--- src/rtl/osd_msg_ctrl.sv ---
// osd_msg_ctrl: clears the OSD character RAM, copies a ROM message into it at its
// start cursor, then keeps the overlay active for a number of vblank frames.
module osd_msg_ctrl #(
  parameter int SCREEN_COLS = 32,
  parameter int SCREEN_ROWS = 32,
  parameter logic [7:0] BLANK_CHAR = 8'h20,
  parameter int DISPLAY_FRAMES = 180
) (
  input  logic        clk,
  input  logic        reset,
  input  logic        vblank,
  input  logic        req_valid,
  input  logic [3:0]  req_msg_id,
  output logic        req_ready,
  input  logic        cancel,
  output logic [11:0] rom_addr,
  input  logic [7:0]  rom_data,
  output logic        ram_we,
  output logic [10:0] ram_addr,
  output logic [7:0]  ram_data,
  output logic        osd_active,
  output logic        busy
);
  localparam int CW = $clog2(SCREEN_COLS);
  localparam int RW = $clog2(SCREEN_ROWS);
  localparam int AW = CW + RW;
  typedef enum logic [2:0] {IDLE, CLEAR, HDR_ROW, HDR_COL, COPY, SHOW} state_t;
  state_t state_q, state_d;
  logic [11:0] rom_addr_q, rom_addr_d;
  logic [AW-1:0] pos_q, pos_d;
  logic [15:0] frame_q, frame_d;
  logic vb_q, osd_q, osd_d, vb_rise;
  logic [7:0] wdata;
  // rom_addr always runs one byte ahead of rom_data; the cursor {row,col} wraps naturally
  always_comb begin
    state_d = state_q;
    rom_addr_d = rom_addr_q;
    pos_d = pos_q;
    frame_d = frame_q;
    ram_we = 1'b0;
    wdata = BLANK_CHAR;
    vb_rise = vblank && !vb_q;
    req_ready = (state_q == IDLE || state_q == SHOW) && !cancel;
    case (state_q)
      CLEAR: begin
        ram_we = 1'b1;
        pos_d = pos_q + 1'b1;
        if (&pos_q) begin
          state_d = HDR_ROW;
          rom_addr_d[7:0] = 8'd1;
        end
      end
      HDR_ROW: begin
        pos_d = {rom_data[RW-1:0], pos_q[CW-1:0]};
        rom_addr_d[7:0] = rom_addr_q[7:0] + 8'd1;
        state_d = HDR_COL;
      end
      HDR_COL: begin
        pos_d = {pos_q[AW-1:CW], rom_data[CW-1:0]};
        rom_addr_d[7:0] = rom_addr_q[7:0] + 8'd1;
        state_d = COPY;
      end
      COPY: begin
        rom_addr_d[7:0] = rom_addr_q[7:0] + 8'd1;
        if (rom_data == 8'd0) state_d = SHOW;
        else begin
          ram_we = 1'b1;
          wdata = rom_data;
          pos_d = pos_q + 1'b1;
          if (rom_addr_q[7:0] == 8'd0) state_d = SHOW;
        end
      end
      SHOW: begin
        if (vb_rise) begin
          frame_d = frame_q + 16'd1;
          if (DISPLAY_FRAMES != 0 && frame_d == 16'(DISPLAY_FRAMES)) state_d = IDLE;
        end
      end
      default: ;
    endcase
    if (req_valid && req_ready) begin
      state_d = CLEAR;
      rom_addr_d = {req_msg_id, 8'd0};
      pos_d = '0;
      frame_d = 16'd0;
    end
    if (cancel) state_d = IDLE;
    osd_d = state_d == SHOW;
    ram_addr = ram_we ? 11'(pos_q) : 11'd0;
    ram_data = ram_we ? wdata : 8'd0;
  end
  always_ff @(posedge clk or posedge reset) begin
    if (reset) begin
      state_q <= IDLE;
      rom_addr_q <= 12'd0;
      pos_q <= '0;
      frame_q <= 16'd0;
      vb_q <= 1'b0;
      osd_q <= 1'b0;
    end else begin
      state_q <= state_d;
      rom_addr_q <= rom_addr_d;
      pos_q <= pos_d;
      frame_q <= frame_d;
      vb_q <= vblank;
      osd_q <= osd_d;
    end
  end
  assign rom_addr = rom_addr_q;
  assign osd_active = osd_q;
  assign busy = state_q != IDLE;
endmodule

--- config.mk ---
export PLATFORM = asap7
export DESIGN_NAME = osd_msg_ctrl
export DESIGN_NICKNAME = d
export VERILOG_FILES = /design/src/rtl/osd_msg_ctrl.sv
export SDC_FILE = /design/constraint.sdc
export NUM_CORES = 1
export LEC_CHECK = 0
export BUFFER_PORTS_ARGS = -buffer_cell BUFx2_ASAP7_75t_R
export CAP_MARGIN = 10
export CORE_AREA = 1 1 9.9 10.1
export CORNER = BC
export DETAILED_ROUTE_END_ITERATION = 8
export DIE_AREA = 0 0 10.9 11.1
export GPL_ROUTABILITY_DRIVEN = 0
export PLACE_DENSITY = 0.84
export SYNTH_ARGS = -nofsm -noshare
export SYNTH_HDL_FRONTEND = slang
export SYNTH_SLANG_ARGS = --single-unit
--- constraint.sdc ---
# times in ps, capacitances in fF
create_clock -name clk -period 202 [get_ports clk]
set_input_delay 10.1 -clock clk [delete_from_list [all_inputs] [get_ports clk]]
set_output_delay 10.1 -clock clk [all_outputs]
set_load 5 [all_outputs]
==> impl_summary.md, run 1 <==
Critical path
The critical path goes through BUFx6f, BUFx12f, OR3x1, OA21x2, OR2x2, BUFx6f, NOR2x1, BUFx3. The delay of the slowest critical-path stage is 48 ps. The category of the worst setup path capture point is an output pin. In this run the worst path has a maximum fanout of 8. For the worst setup path, the data arrival time is 224 ps. Data on the critical path is required at its endpoint by between 150 and 200 ps. The startpoint class of the critical path is a register.

The most common cell type on the critical path is BUFx6f_ASAP7_75t_R. The critical path is of the register to output pin type. The cell at the slowest stage of the critical path is DFFASRHQNx1_ASAP7_75t_R. The reg-to-reg setup timing slack is -29 ps.

STA
The sum of negative setup slack is -1074 ps. Setup repair after global routing could not meet its margin everywhere. The number of failing hold endpoints at the final stage was 0. The count of pins over their slew limit is 0. Based on the critical path, the design can be clocked at up to 4.27 GHz. The worst path uses 116% of the clock period.

The transition time of the tightest slew-check pin is 103 ps. Setup violations remaining at the end of the flow were counted as 59. For the final database, setup skew stands at 4.88 ps. After layout, the worst setup slack is -32.0 ps.

Subtracting the final worst setup slack from the clock period gives 234 ps. In this run the tightest slew margin relative to its limit is 67.8%.

Clock network
The number of buffers inserted during clock tree synthesis is 5. The total number of clock tree sinks is 43. The number of levels the H-tree was split into is 2.

No sink is reached through more buffers than the 2 on the longest clock path. The clock edge transition at the registers on the reported setup and hold paths is 29 ps. The later pin in the worst-skew pair is clocked with a latency of between 40 and 50 ps. The clock tree from TritonCTS is built.

The cell sitting at the root of the clock tree is a BUFx2_ASAP7_75t_R.

Power
Across the VDD grid, the largest voltage drop is 0.00941 V. For this design the static power due to leakage is 0.0395 µW. The power density of the placed cells is 28,600 nW/µm².

Global route
The via count of the first global-routing pass came to 3,397. Across every metal layer, demand over resource in global routing totals 9.62%. The first global-routing pass estimated 1550 µm of wire. Entering global routing, the biggest net connects 44 pins. The remaining global-route overflow is 0.

Run
Across the run, the number of max-cap violations was 0.

Floorplan
The number of core rows is 33. The floorplan die width is 10.9 µm. The number of top-level pins is 52. The vertical die dimension is 11.1 µm. The region available for standard cell placement spans 78.9 µm². Once the floorplan was initialized, standard cells occupied 51.0% of the core. The die covers 121 µm².

Synthesis
By area, the combinational part of the netlist is dominated by simple AND/OR/NAND/NOR gates. In this run, synthesis produced a sequential element count of 43. The most common flop cell mapped by yosys is DFFASRHQNx1_ASAP7_75t_R. For this run, the number of Yosys warnings is 1.

Summing the areas of all fa, ha and maj instances in the mapped netlist gives 0% of the synthesized area. The cell count after synthesis came out at 301. The post-synthesis async set-or-reset flop share is 100%. The compound-gate portion of the synthesized area is 17.9%. The fraction of synthesized cell area in xor and xnor cells is 4.39%. After Yosys synthesis, and, or, nand and nor cells account for 30.0% of the synthesized area. In this run the cell area of the synthesized design comes to 40.2 µm².

The share of the Yosys chip area taken by registers is 40.5%. In this run the mean area of a mapped cell was around 0.13 µm². The number of distinct library cells after synthesis is 37.

Placement
After detailed placement, the total cell area comes to 52.1 µm². The post-DP HPWL is 646 µm. The port buffer count is 50.

Finish
In the final layout, flip-flops and latches occupy 16.3 µm². After routing the design area is 58.7 µm². From synthesis to final layout, the design area changed by 45.9%. The multi-input combinational cells in the finished layout cover a total of roughly 22 µm².

The number of antenna diodes in the final layout is 0. The total of fill cells in the finished design is 348. The post-route netlist has about half of its cells at a drive strength greater than 1. The number of nets at the end of the flow is 500.

Drt
Dividing the detail-routed via count by the number of cells gives 6.44. The via count is 3,536. The number of antenna-violating nets in the routed design is 0. Before antenna repair, the detailed router went through 4 iterations.

The wire length on M3 is approximately 530 µm. The total wire length after detailed routing is 974 µm. The average wire per standard cell is 1.77 µm. The initial DRC count is 73. In the final routing, the length of wire on M2 measures 330 µm.

The number of design rule violations left after detail routing is 0. Wire segments on M4 add up to between 90 and 100 µm in the final route.

Hold path
The worst hold path class is input port to register.

Run status
The final reports fail on negative setup slack. The run finished, with violations left.
## report_power, final
group	internal, µW	switching, µW	leakage [µW]
logic	575	593	0.0344
registers	291	26.6	0.00446
clock network	89.3	103	0.000598
## per-stage QoR
| stage | util [%] | setup WS (ps) | hold WS, ps | total power [µW] | cells |
|---|---|---|---|---|---|
| finish | 74.4 | -32.0 | 2.77 | 1680 | 549 |
| global route | 74.4 | -37.0 | 1.37 | 1720 | 549 |
| CTS | 72.2 | -26.3 | 2.58 | 1610 | 538 |
| detailed placement | 66.0 | -1.28 | 13.2 | 1290 | 500 |
| global placement | 66.0 | 1.32 | 12.8 | 1280 | 500 |
| floorplan | - | -18.0 | 0.128 | 1050 | 343 |
## path summary, 6_finish.rpt
check                             startpoint            to  cells after the start
worst max-delay path              state_q[2]   ram_addr[9]                      8
worst min-delay path                  vblank          vb_q                      4
worst max register to register    state_q[2]   frame_q[15]                      8
worst min register to register  rom_addr[10]  rom_addr[10]                      2
max in group asynchronous              reset   rom_addr[2]                      4
min in group asynchronous              reset      pos_q[5]                      4
## Yosys cell counts (6+ instances only)
cell type | instances | share of area [%]
BUFx2_ASAP7_75t_R | 12 | 2.2
NOR2x1_ASAP7_75t_R | 17 | 3.7
AO32x1_ASAP7_75t_R | 6 | 1.7
XOR2x2_ASAP7_75t_R | 8 | 3.2
AND3x1_ASAP7_75t_R | 27 | 5.9
OR2x2_ASAP7_75t_R | 16 | 3.5
OR3x1_ASAP7_75t_R | 13 | 2.8
OR4x1_ASAP7_75t_R | 9 | 2.3
AO21x1_ASAP7_75t_R | 17 | 3.7
AND2x2_ASAP7_75t_R | 18 | 3.9
OAI21x1_ASAP7_75t_R | 14 | 4.1
INVx1_ASAP7_75t_R | 34 | 3.7
OA21x2_ASAP7_75t_R | 8 | 2.0
NAND2x1_ASAP7_75t_R | 15 | 3.3
DFFASRHQNx1_ASAP7_75t_R | 43 | 41
## repair_timing
item	in CTS	in global routing
hold buffers	19	0
setup endpoints to repair	29	60
cloned	1	2
resized for setup	58	19
hold endpoints to repair	29	0
setup buffers	11	10
pin swaps	21	19
## critical path: cells and delay by family (launching register included)
family                 cells  cell delay [ps]
flip-flops                 1               48
buffers and inverters      4               67
AND/OR/NAND/NOR            3               47
AO/OA/AOI/OAI              1               18
## logic make-up after synthesis
logic type	count (synthesis)
and+or+nand+nor	131
xor gates and xnor gates	11
DFF	43
buffers and inverters	50
other	2
AOI/OAI and AO/OA	64
## per-layer routing
metal	vias up	share of wire, %	track usage [%]
M2	1903	34	20.8
M6	0	0	0
M7	-	0	0
M5	0	2.4	2.02
M3	256	54	21.4
M4	30	9.7	2.10
M1	1347	-	-
## final cells by class
class | count | share of cell area (%)
clock buffer | 7 | 1.32
inverter | 34 | 2.63
multi-input combinational | 206 | 37.8
sequential | 43 | 27.8
tap | 66 | 3.28
tie | 44 | 3.28
timing repair buffer | 149 | 24.0
## placed cells by master (no fill, tap or decap), types with 3 or more instances in the layout
cell,count
BUFx3_ASAP7_75t_R,71
BUFx2_ASAP7_75t_R,55
DFFASRHQNx1_ASAP7_75t_R,43
TIEHIx1_ASAP7_75t_R,43
INVx1_ASAP7_75t_R,31
BUFx6f_ASAP7_75t_R,27
AND3x1_ASAP7_75t_R,26
AO21x1_ASAP7_75t_R,16
OR2x2_ASAP7_75t_R,15
NAND2x1_ASAP7_75t_R,14
OAI21x1_ASAP7_75t_R,14
OR3x1_ASAP7_75t_R,13
AND2x2_ASAP7_75t_R,11
OR4x1_ASAP7_75t_R,9
NOR2x1_ASAP7_75t_R,9
XOR2x2_ASAP7_75t_R,8
OA21x2_ASAP7_75t_R,8
NOR2x2_ASAP7_75t_R,8
AND2x4_ASAP7_75t_R,7
AO32x1_ASAP7_75t_R,6
OAI22x1_ASAP7_75t_R,5
AOI21x1_ASAP7_75t_R,5
AND4x1_ASAP7_75t_R,4
NAND2x2_ASAP7_75t_R,3
OR4x2_ASAP7_75t_R,3
XNOR2x2_ASAP7_75t_R,3
OA211x2_ASAP7_75t_R,3
## registers in the layout, indices dropped and copies added, names as in the netlist
| register | cells |
|---|---|
| state_q | 3 |
| vb_q | 1 |
| rom_addr | 12 |
| pos_q | 10 |
| osd_active | 1 |
| frame_q | 16 |
No activity file was read; power rests on OpenSTA's default activity.
==> run 2: changes to the inputs <==
--- a/config.mk
+++ b/config.mk
@@ -7,12 +7,13 @@
 export LEC_CHECK = 0
 export BUFFER_PORTS_ARGS = -buffer_cell BUFx2_ASAP7_75t_R
 export CAP_MARGIN = 10
-export CORE_AREA = 1 1 9.9 10.1
+export CORE_AREA = 1.2 1.2 10.1 10.3
 export CORNER = BC
 export DETAILED_ROUTE_END_ITERATION = 8
-export DIE_AREA = 0 0 10.9 11.1
+export DIE_AREA = 0 0 11.3 11.5
 export GPL_ROUTABILITY_DRIVEN = 0
 export PLACE_DENSITY = 0.84
+export SLEW_MARGIN = 20
 export SYNTH_ARGS = -nofsm -noshare
 export SYNTH_HDL_FRONTEND = slang
 export SYNTH_SLANG_ARGS = --single-unit
==> run 2 against run 1 <==
Compared with the run above:
- the run still ends with negative setup slack unresolved
- fmax is 5.0% higher
- setup slack better by 11 ps
- non-clock buffer count shrank 2
- sequential cell count stayed put
- critical path type is now register to register
- clock-buffer cell count unchanged
- via count increased by 1.9%
- critical path depth shrank 1
- highest routed layer unchanged
- worst hold slack lost 0.57 ps
- largest power group unchanged
==> impl_summary.md, run 2 (synthesis gave the netlist of run 1 again) <==
Floorplan
Measured along the y axis, the die boundary spans 11.5 µm. The number of top-level pins is 52. The floorplan step defined a die boundary enclosing 130 µm². The initial standard-cell utilization of the core is 51.0%. The floorplan has 33 rows.

The floorplan step set the die width to between 10 and 15 µm. The floorplan step defined a core boundary enclosing 78.9 µm².

Drt
After detailed routing, the wire length on M2 is 312 µm. The initial DRC count is 110. The detailed router placed approximately 3,600 vias in this run.

The sum of M4 wire segment lengths after detailed routing is 103 µm. Summed over all nets, wire length on M3 after detailed routing comes to 564 µm. The number of antenna-violating nets in the routed design is 0. The number of detailed-route iterations in the first pass is 4. The total wire length after detailed routing is 1010 µm. The number of design rule violations left after detail routing is 0. After detailed routing, the average wire length per cell comes to 1.85 µm.

The average via count per standard cell is 6.59.

Finish
Once layout is done, the placed cells without fillers occupy 59.1 µm². frame_q holds more flip-flops than any other register. The area occupied by multi-input gates is around 22 µm². The area growth from synthesis to layout is 46.9%.

The share of layout cells above drive strength 1 is 49.1%. The sequential cell area is 16.3 µm². Leaving out fill and tap cells, the most frequent cell in the layout is BUFx3_ASAP7_75t_R. The antenna diode count is 0. Cells fill about three quarters of the core in the end. The total of fill cells in the finished design is around 340.

In the final design database the tool counted 498 nets. In the layout the commonest cells are BUFx3_ASAP7_75t_R (65), BUFx2_ASAP7_75t_R (55), DFFASRHQNx1_ASAP7_75t_R (43), TIEHIx1_ASAP7_75t_R (43), INVx1_ASAP7_75t_R (31). The number of flip-flops under the largest register name is 16.

Global route
The maximum number of pins on one net before global-route repair is 44. The first global-routing pass estimated 1540 µm of wire. The remaining global-route overflow is 0. The via count of the first global-routing pass was 3,389. The overall routing resource usage is 8.90%.

STA
Setup violations remaining at the end of the flow were counted as 45. Dividing the final minimum period by the clock period gives 110%. The smallest clock period supported by the final layout is computed as 223 ps. The worst slew margin relative to its limit is approximately 70%.

For the pin with the worst max-slew slack, the measured transition is 96.6 ps. The number of failing hold endpoints at the final stage is 0. Based on the critical path, the design can be clocked at up to 4.49 GHz. The sum of negative setup slack is -521 ps. Clock skew on the completed layout was measured at between 4 and 5 ps. Once routing completed, OpenROAD measured the worst setup slack at -20.9 ps. The count of pins over their slew limit came to 0. Setup repair after global routing could not meet its margin everywhere.

Clock network
The clock edge transition at the registers on the reported setup and hold paths is 30 ps. The H-tree was split into 2 levels. The clock insertion delay at the later pin of the skew report is 41 ps. The root buffer cell is BUFx2_ASAP7_75t_R. The number of buffers between clock root and the deepest sink is 2. The total number of clock tree sinks is 43. Buffers inserted during clock tree synthesis total 5. TritonCTS built the clock tree.

Power
The highest ir drop seen on vdd is around 0.0095 V. The power density of the placed cells is 28,900 nW/µm². The static power due to leakage is 0.0400 µW.

Placement
The port buffer count is 50. The post-DP HPWL is 665 µm. Once placement finished, the instance area stood at 51.7 µm².

Hold path
The path class of the tightest hold or removal check is input port to register.

Critical path
At the worst endpoint, the arrival time is 252 ps. The critical path is of the register to register type. The category of the worst setup path capture point is a register.

Along the worst path, the maximum fanout reaches 5. STA classifies the critical path startpoint as a register. The required time of the worst setup path is between 200 and 250 ps.

Run status
The run finished, with violations left. The checks that failed: negative setup slack.

Run
The tool flagged a number of max-cap violations equal to 0.
==> run 2: timing repair <==
action                     CTS  global route
gates resized for setup     54            38
pin swaps                    6            36
cloned                       2             2
setup buffers                7            18
hold buffers                19             0
hold endpoints to repair    52             0
setup endpoints to repair   28            48
==> run 2: cell type report <==
| type | instances | area share (%) |
|---|---|---|
| multi-input cells | 206 | 37.7 |
| flip-flops and latches | 43 | 27.6 |
| repair buffers | 147 | 24.2 |
| well taps | 66 | 3.26 |
| tie cells | 44 | 3.26 |
| inverters | 34 | 2.64 |
| clock buffers | 7 | 1.31 |
==> run 2: report_power, final <==
group	leakage (µW)	internal (µW)	switching, µW
registers	0.00446	291	32.2
logic	0.0349	593	598
clock network	0.000598	89.3	103
total	0.0400	974	734
==> run 2: metrics by stage <==
step / total power [µW] / setup WS (ps) / instances / hold slack [ps]
floorplan: 1050 / -18.0 / 343 / 0.128
global placement: 1250 / 3.13 / 495 / 12.8
detailed placement: 1270 / -0.895 / 495 / 12.8
CTS: 1600 / -23.3 / 530 / 1.98
global route: 1760 / -28.7 / 547 / 1.12
finish: 1710 / -20.9 / 547 / 2.20
==> run 2: layer usage <==
layer | vias up | global-route usage [%] | part of all wire, %
M2 | 1968 | 18.0 | 31
M4 | 34 | 2.45 | 10
M3 | 258 | 20.0 | 56
M1 | 1343 | - | -
M5 | 0 | 2.48 | 3.1
M7 | - | 0 | 0
M6 | 0 | 0 | 0
==> run 2: critical path: stages (launching register included) <==
cell,delay (ps)
DFFASRHQNx1_ASAP7_75t_R,51
BUFx3_ASAP7_75t_R,19
BUFx6f_ASAP7_75t_R,14
OR4x1_ASAP7_75t_R,37
OR4x1_ASAP7_75t_R,32
OR2x2_ASAP7_75t_R,20
XOR2x2_ASAP7_75t_R,24
AND2x2_ASAP7_75t_R,14
==> run 2: path summary, 6_finish.rpt <==
| check | from | end | slack, ps | cells past startpoint |
|---|---|---|---|---|
| worst max-delay path | state_q[2] | frame_q[15] | -21 | 7 |
| worst min-delay path | vblank | vb_q | 2 | 4 |
| worst max register to register | state_q[2] | frame_q[15] | -21 | 7 |
| worst min register to register | rom_addr[9] | rom_addr[9] | 50 | 2 |
| max in group asynchronous | reset | rom_addr[7] | 169 | 4 |
| min in group asynchronous | reset | pos_q[5] | 5 | 4 |
==> run 3: changes to the inputs <==
--- a/config.mk
+++ b/config.mk
@@ -7,12 +7,13 @@
 export LEC_CHECK = 0
 export BUFFER_PORTS_ARGS = -buffer_cell BUFx2_ASAP7_75t_R
 export CAP_MARGIN = 10
-export CORE_AREA = 1.2 1.2 10.1 10.3
+export CORE_AREA = 1.2 1.2 10.5 10.7
 export CORNER = BC
 export DETAILED_ROUTE_END_ITERATION = 8
-export DIE_AREA = 0 0 11.3 11.5
+export DIE_AREA = 0 0 11.7 11.9
 export GPL_ROUTABILITY_DRIVEN = 0
-export PLACE_DENSITY = 0.84
+export PLACE_DENSITY = 0.78
+export SKIP_CTS_REPAIR_TIMING = 1
 export SLEW_MARGIN = 20
 export SYNTH_ARGS = -nofsm -noshare
 export SYNTH_HDL_FRONTEND = slang
==> run 3 against run 2 <==
Compared with the run above:
- core utilization shrank 6.3 points
- the run still ends with negative setup slack unresolved
- sequential share of layout area is 0.47 points higher
- combinational power down 6%
==> impl_summary.md, run 3 (synthesis gave the netlist of run 1 again) <==
Run status
The flow ran to the end, but the final reports show violations. The checks that failed: negative setup slack.

Critical path
The setup check on the worst reg-to-reg path leaves a slack of -23 ps. The capture point of the worst reg-to-reg path is rom_addr[2]. The category of the worst setup path capture point is an output pin.

The cell at the slowest stage of the critical path is DFFASRHQNx1_ASAP7_75t_R. The largest single stage delay on the critical path is 47 ps. The most common cell type on the critical path is BUFx6f_ASAP7_75t_R.

The critical path is of the register to output pin type. Traced cell by cell, the critical path runs through BUFx6f, BUFx12f, OR3x1, OA21x2, OR2x2, BUFx6f, NOR2x1, BUFx3. The data arrival time of the critical path is 225 ps. The worst register-to-register path has a depth of 10.

The required time of the worst setup path is 192 ps. The total buffers and inverters traversed by the critical path is 4. The worst setup path is launched from a register. Grouping stages by cell kind, the critical path spends the most delay in buffers and inverters.

The startpoint identified for the worst register-to-register timing path is state_q[2]. The maximum fanout along the worst path is 8.

Finish
Leaving out fill and tap cells, the most frequent cell in the layout is BUFx3_ASAP7_75t_R. The number of nets at the end of the flow is approximately 500. The core occupancy in the finished layout is 68.5%. The total of fill cells in the finished design is 397.

The antenna diode count is 0. The area growth from synthesis to layout is 44.4%. The number of flip-flops under the largest register name is 16. The register with the most flip-flops in the final layout is frame_q. In the layout the commonest cells are BUFx3_ASAP7_75t_R (71), BUFx2_ASAP7_75t_R (57), DFFASRHQNx1_ASAP7_75t_R (43), TIEHIx1_ASAP7_75t_R (43), INVx1_ASAP7_75t_R (31). The share of layout cells above drive strength 1 is 48.2%.

Global route
For this run, the total global-route usage over all layers was measured as under 10%. The via count of the first global-routing pass is 3,122. The first-pass GRT wire length is between 1000 and 1500 µm. Entering global routing, the biggest net connects 44 pins. The remaining global-route overflow is 0.

STA
The final critical path takes up 116% of the cycle. For the pin with the worst max-slew slack, the measured transition is a little over 100 ps. The worst clock skew is 5.02 ps. The smallest clock period supported by the final layout is computed as between 200 and 250 ps. The worst slew margin relative to its limit is between 60% and 70%. The sum of negative setup slack is -666 ps. The worst setup slack after layout is -32.9 ps. The count of pins over their slew limit is 0. Setup violations remaining at the end of the flow were counted as 39.

Setup repair after global routing could not meet its margin everywhere. For this run, the top clock speed supported by timing is 4.26 GHz. The number of failing hold endpoints at the final stage is 0.

Drt
Dividing the detail-routed wire length by the instance count gives about 1.7 µm. The via count is 3,534. In this run, the number of DRC markers left after iteration 0 of detailed routing was 78. The wire length on M2 is 319 µm.

After detailed routing, the total wire length is 930 µm. The number of detailed-route iterations in the first pass is 4. After detailed routing, the M4 layer carries about 82 µm of wire. The detail route stage leaves a number of antenna-violating nets equal to 0. In the routed design, unresolved DRC markers number 0. After detailed routing, the M3 layer carries about 510 µm of wire. The average via count per standard cell is 6.44.

Clock network
The number of clock buffers added by TritonCTS is 5. The number of buffers between clock root and the deepest sink is 2. The clock tree synthesis step divided the H-tree into 2 levels. The clock tree from TritonCTS is built. The total number of clock tree sinks is 43. Clock tree synthesis selected as its root buffer the cell BUFx2_ASAP7_75t_R.

At the later pin of the worst-skew pair, clock insertion delay measures ~42 ps. Clock-pin slew was measured on the worst setup and hold paths at 31 ps.

Run
The total of max-cap violations is 0.

Floorplan
The floorplan step set the die height to 11.9 µm. The placeable core region is ~85 µm². The die footprint is 139 µm². In this run the core area contains 34 standard-cell rows. The number of top-level pins is 52.

In this run the horizontal extent of the chip is 11.7 µm. The initial standard-cell utilization of the core is a little under half.

Hold path
The hold path endpoint is osd_active. The startpoint of the tightest hold check path is cancel. The cell depth of the worst hold path is 4.

The tightest min-delay check is of the input port to register type.

Placement
The port buffer count is 50. Once detailed placement completed, the half-perimeter wirelength came to 670 µm.

Power
The clock group share of total power is 11.4%. The net switching power of the design is around 720 µW. Net switching is 43.9% of the power.

Internal power comes to roughly 900 µW. The highest ir drop seen on vdd is 0.0105 V. The share of power burned in combinational logic is 68.8%. The power density of the placed cells is 28,100 nW/µm². The sequential share of power is 19.7%. The static power due to leakage is 0.0383 µW.
## run 3: changes by cell type in the layout (fill, tap and decap cells not counted), sizes merged
cell,delta
INV,+1
BUF,-1
## run 3: power by group through the flow
stage               logic [µW]  registers (µW)  clock network [µW]
floorplan                  702             347                   0
global placement           949             329                   0
detailed placement         959             330                   0
CTS                        962             322                 187
global route              1160             324                 196
finish                    1120             322                 186
## run 3: tightest hold or removal path, delay by kind of cell
| kind | cells | cell delay, ps |
|---|---|---|
| buf+inv | 2 | 26 |
| compound gates | 2 | 21 |
## run 3: cell type report
| class | instances | area, µm² | share of cell area (%) |
|---|---|---|---|
| timing repair buffer | 146 | 13.5 | 23.2 |
| sequential | 43 | 16.3 | 28.1 |
| clock buffer | 7 | 0.671 | 1.15 |
| multi-input combinational | 206 | 22.1 | 38.0 |
| tap | 68 | 1.98 | 3.41 |
| clock inverter | 1 | 0.0875 | 0.151 |
| tie | 44 | 1.92 | 3.31 |
| inverter | 34 | 1.55 | 2.66 |
## run 3: how the worst max path moves through the flow
stage | start | to | depth (start not counted)
after CTS | state_q[0] | ram_addr[1] | 8
final | state_q[2] | ram_addr[1] | 8
after global routing | state_q[2] | ram_addr[9] | 8
after global placement | state_q[0] | frame_q[5] | 6
after detailed placement | state_q[0] | frame_q[5] | 6
after floorplan | frame_q[0] | frame_q[15] | 6
## run 3: through the flow
stage	setup WS [ps]	cells	cell area [µm²]	hold slack (ps)	power, µW
floorplan	-18.0	343	42.6	0.128	1050
global placement	-1.15	500	52.0	12.7	1280
detailed placement	-3.24	500	52.0	12.8	1290
CTS	-41.5	508	52.8	-35.2	1470
global route	-41.4	549	58.1	-0.217	1680
finish	-32.9	549	58.1	0.767	1630
## run 3: metal layers
| metal | share of wire, % | up-vias | track usage (%) |
|---|---|---|---|
| M1 | - | 1342 | - |
| M2 | 34 | 1945 | 16.6 |
| M3 | 54 | 218 | 16.4 |
| M4 | 8.8 | 29 | 2.01 |
| M5 | 2.4 | 0 | 1.78 |
| M6 | 0 | 0 | 0 |
| M7 | 0 | - | 0 |
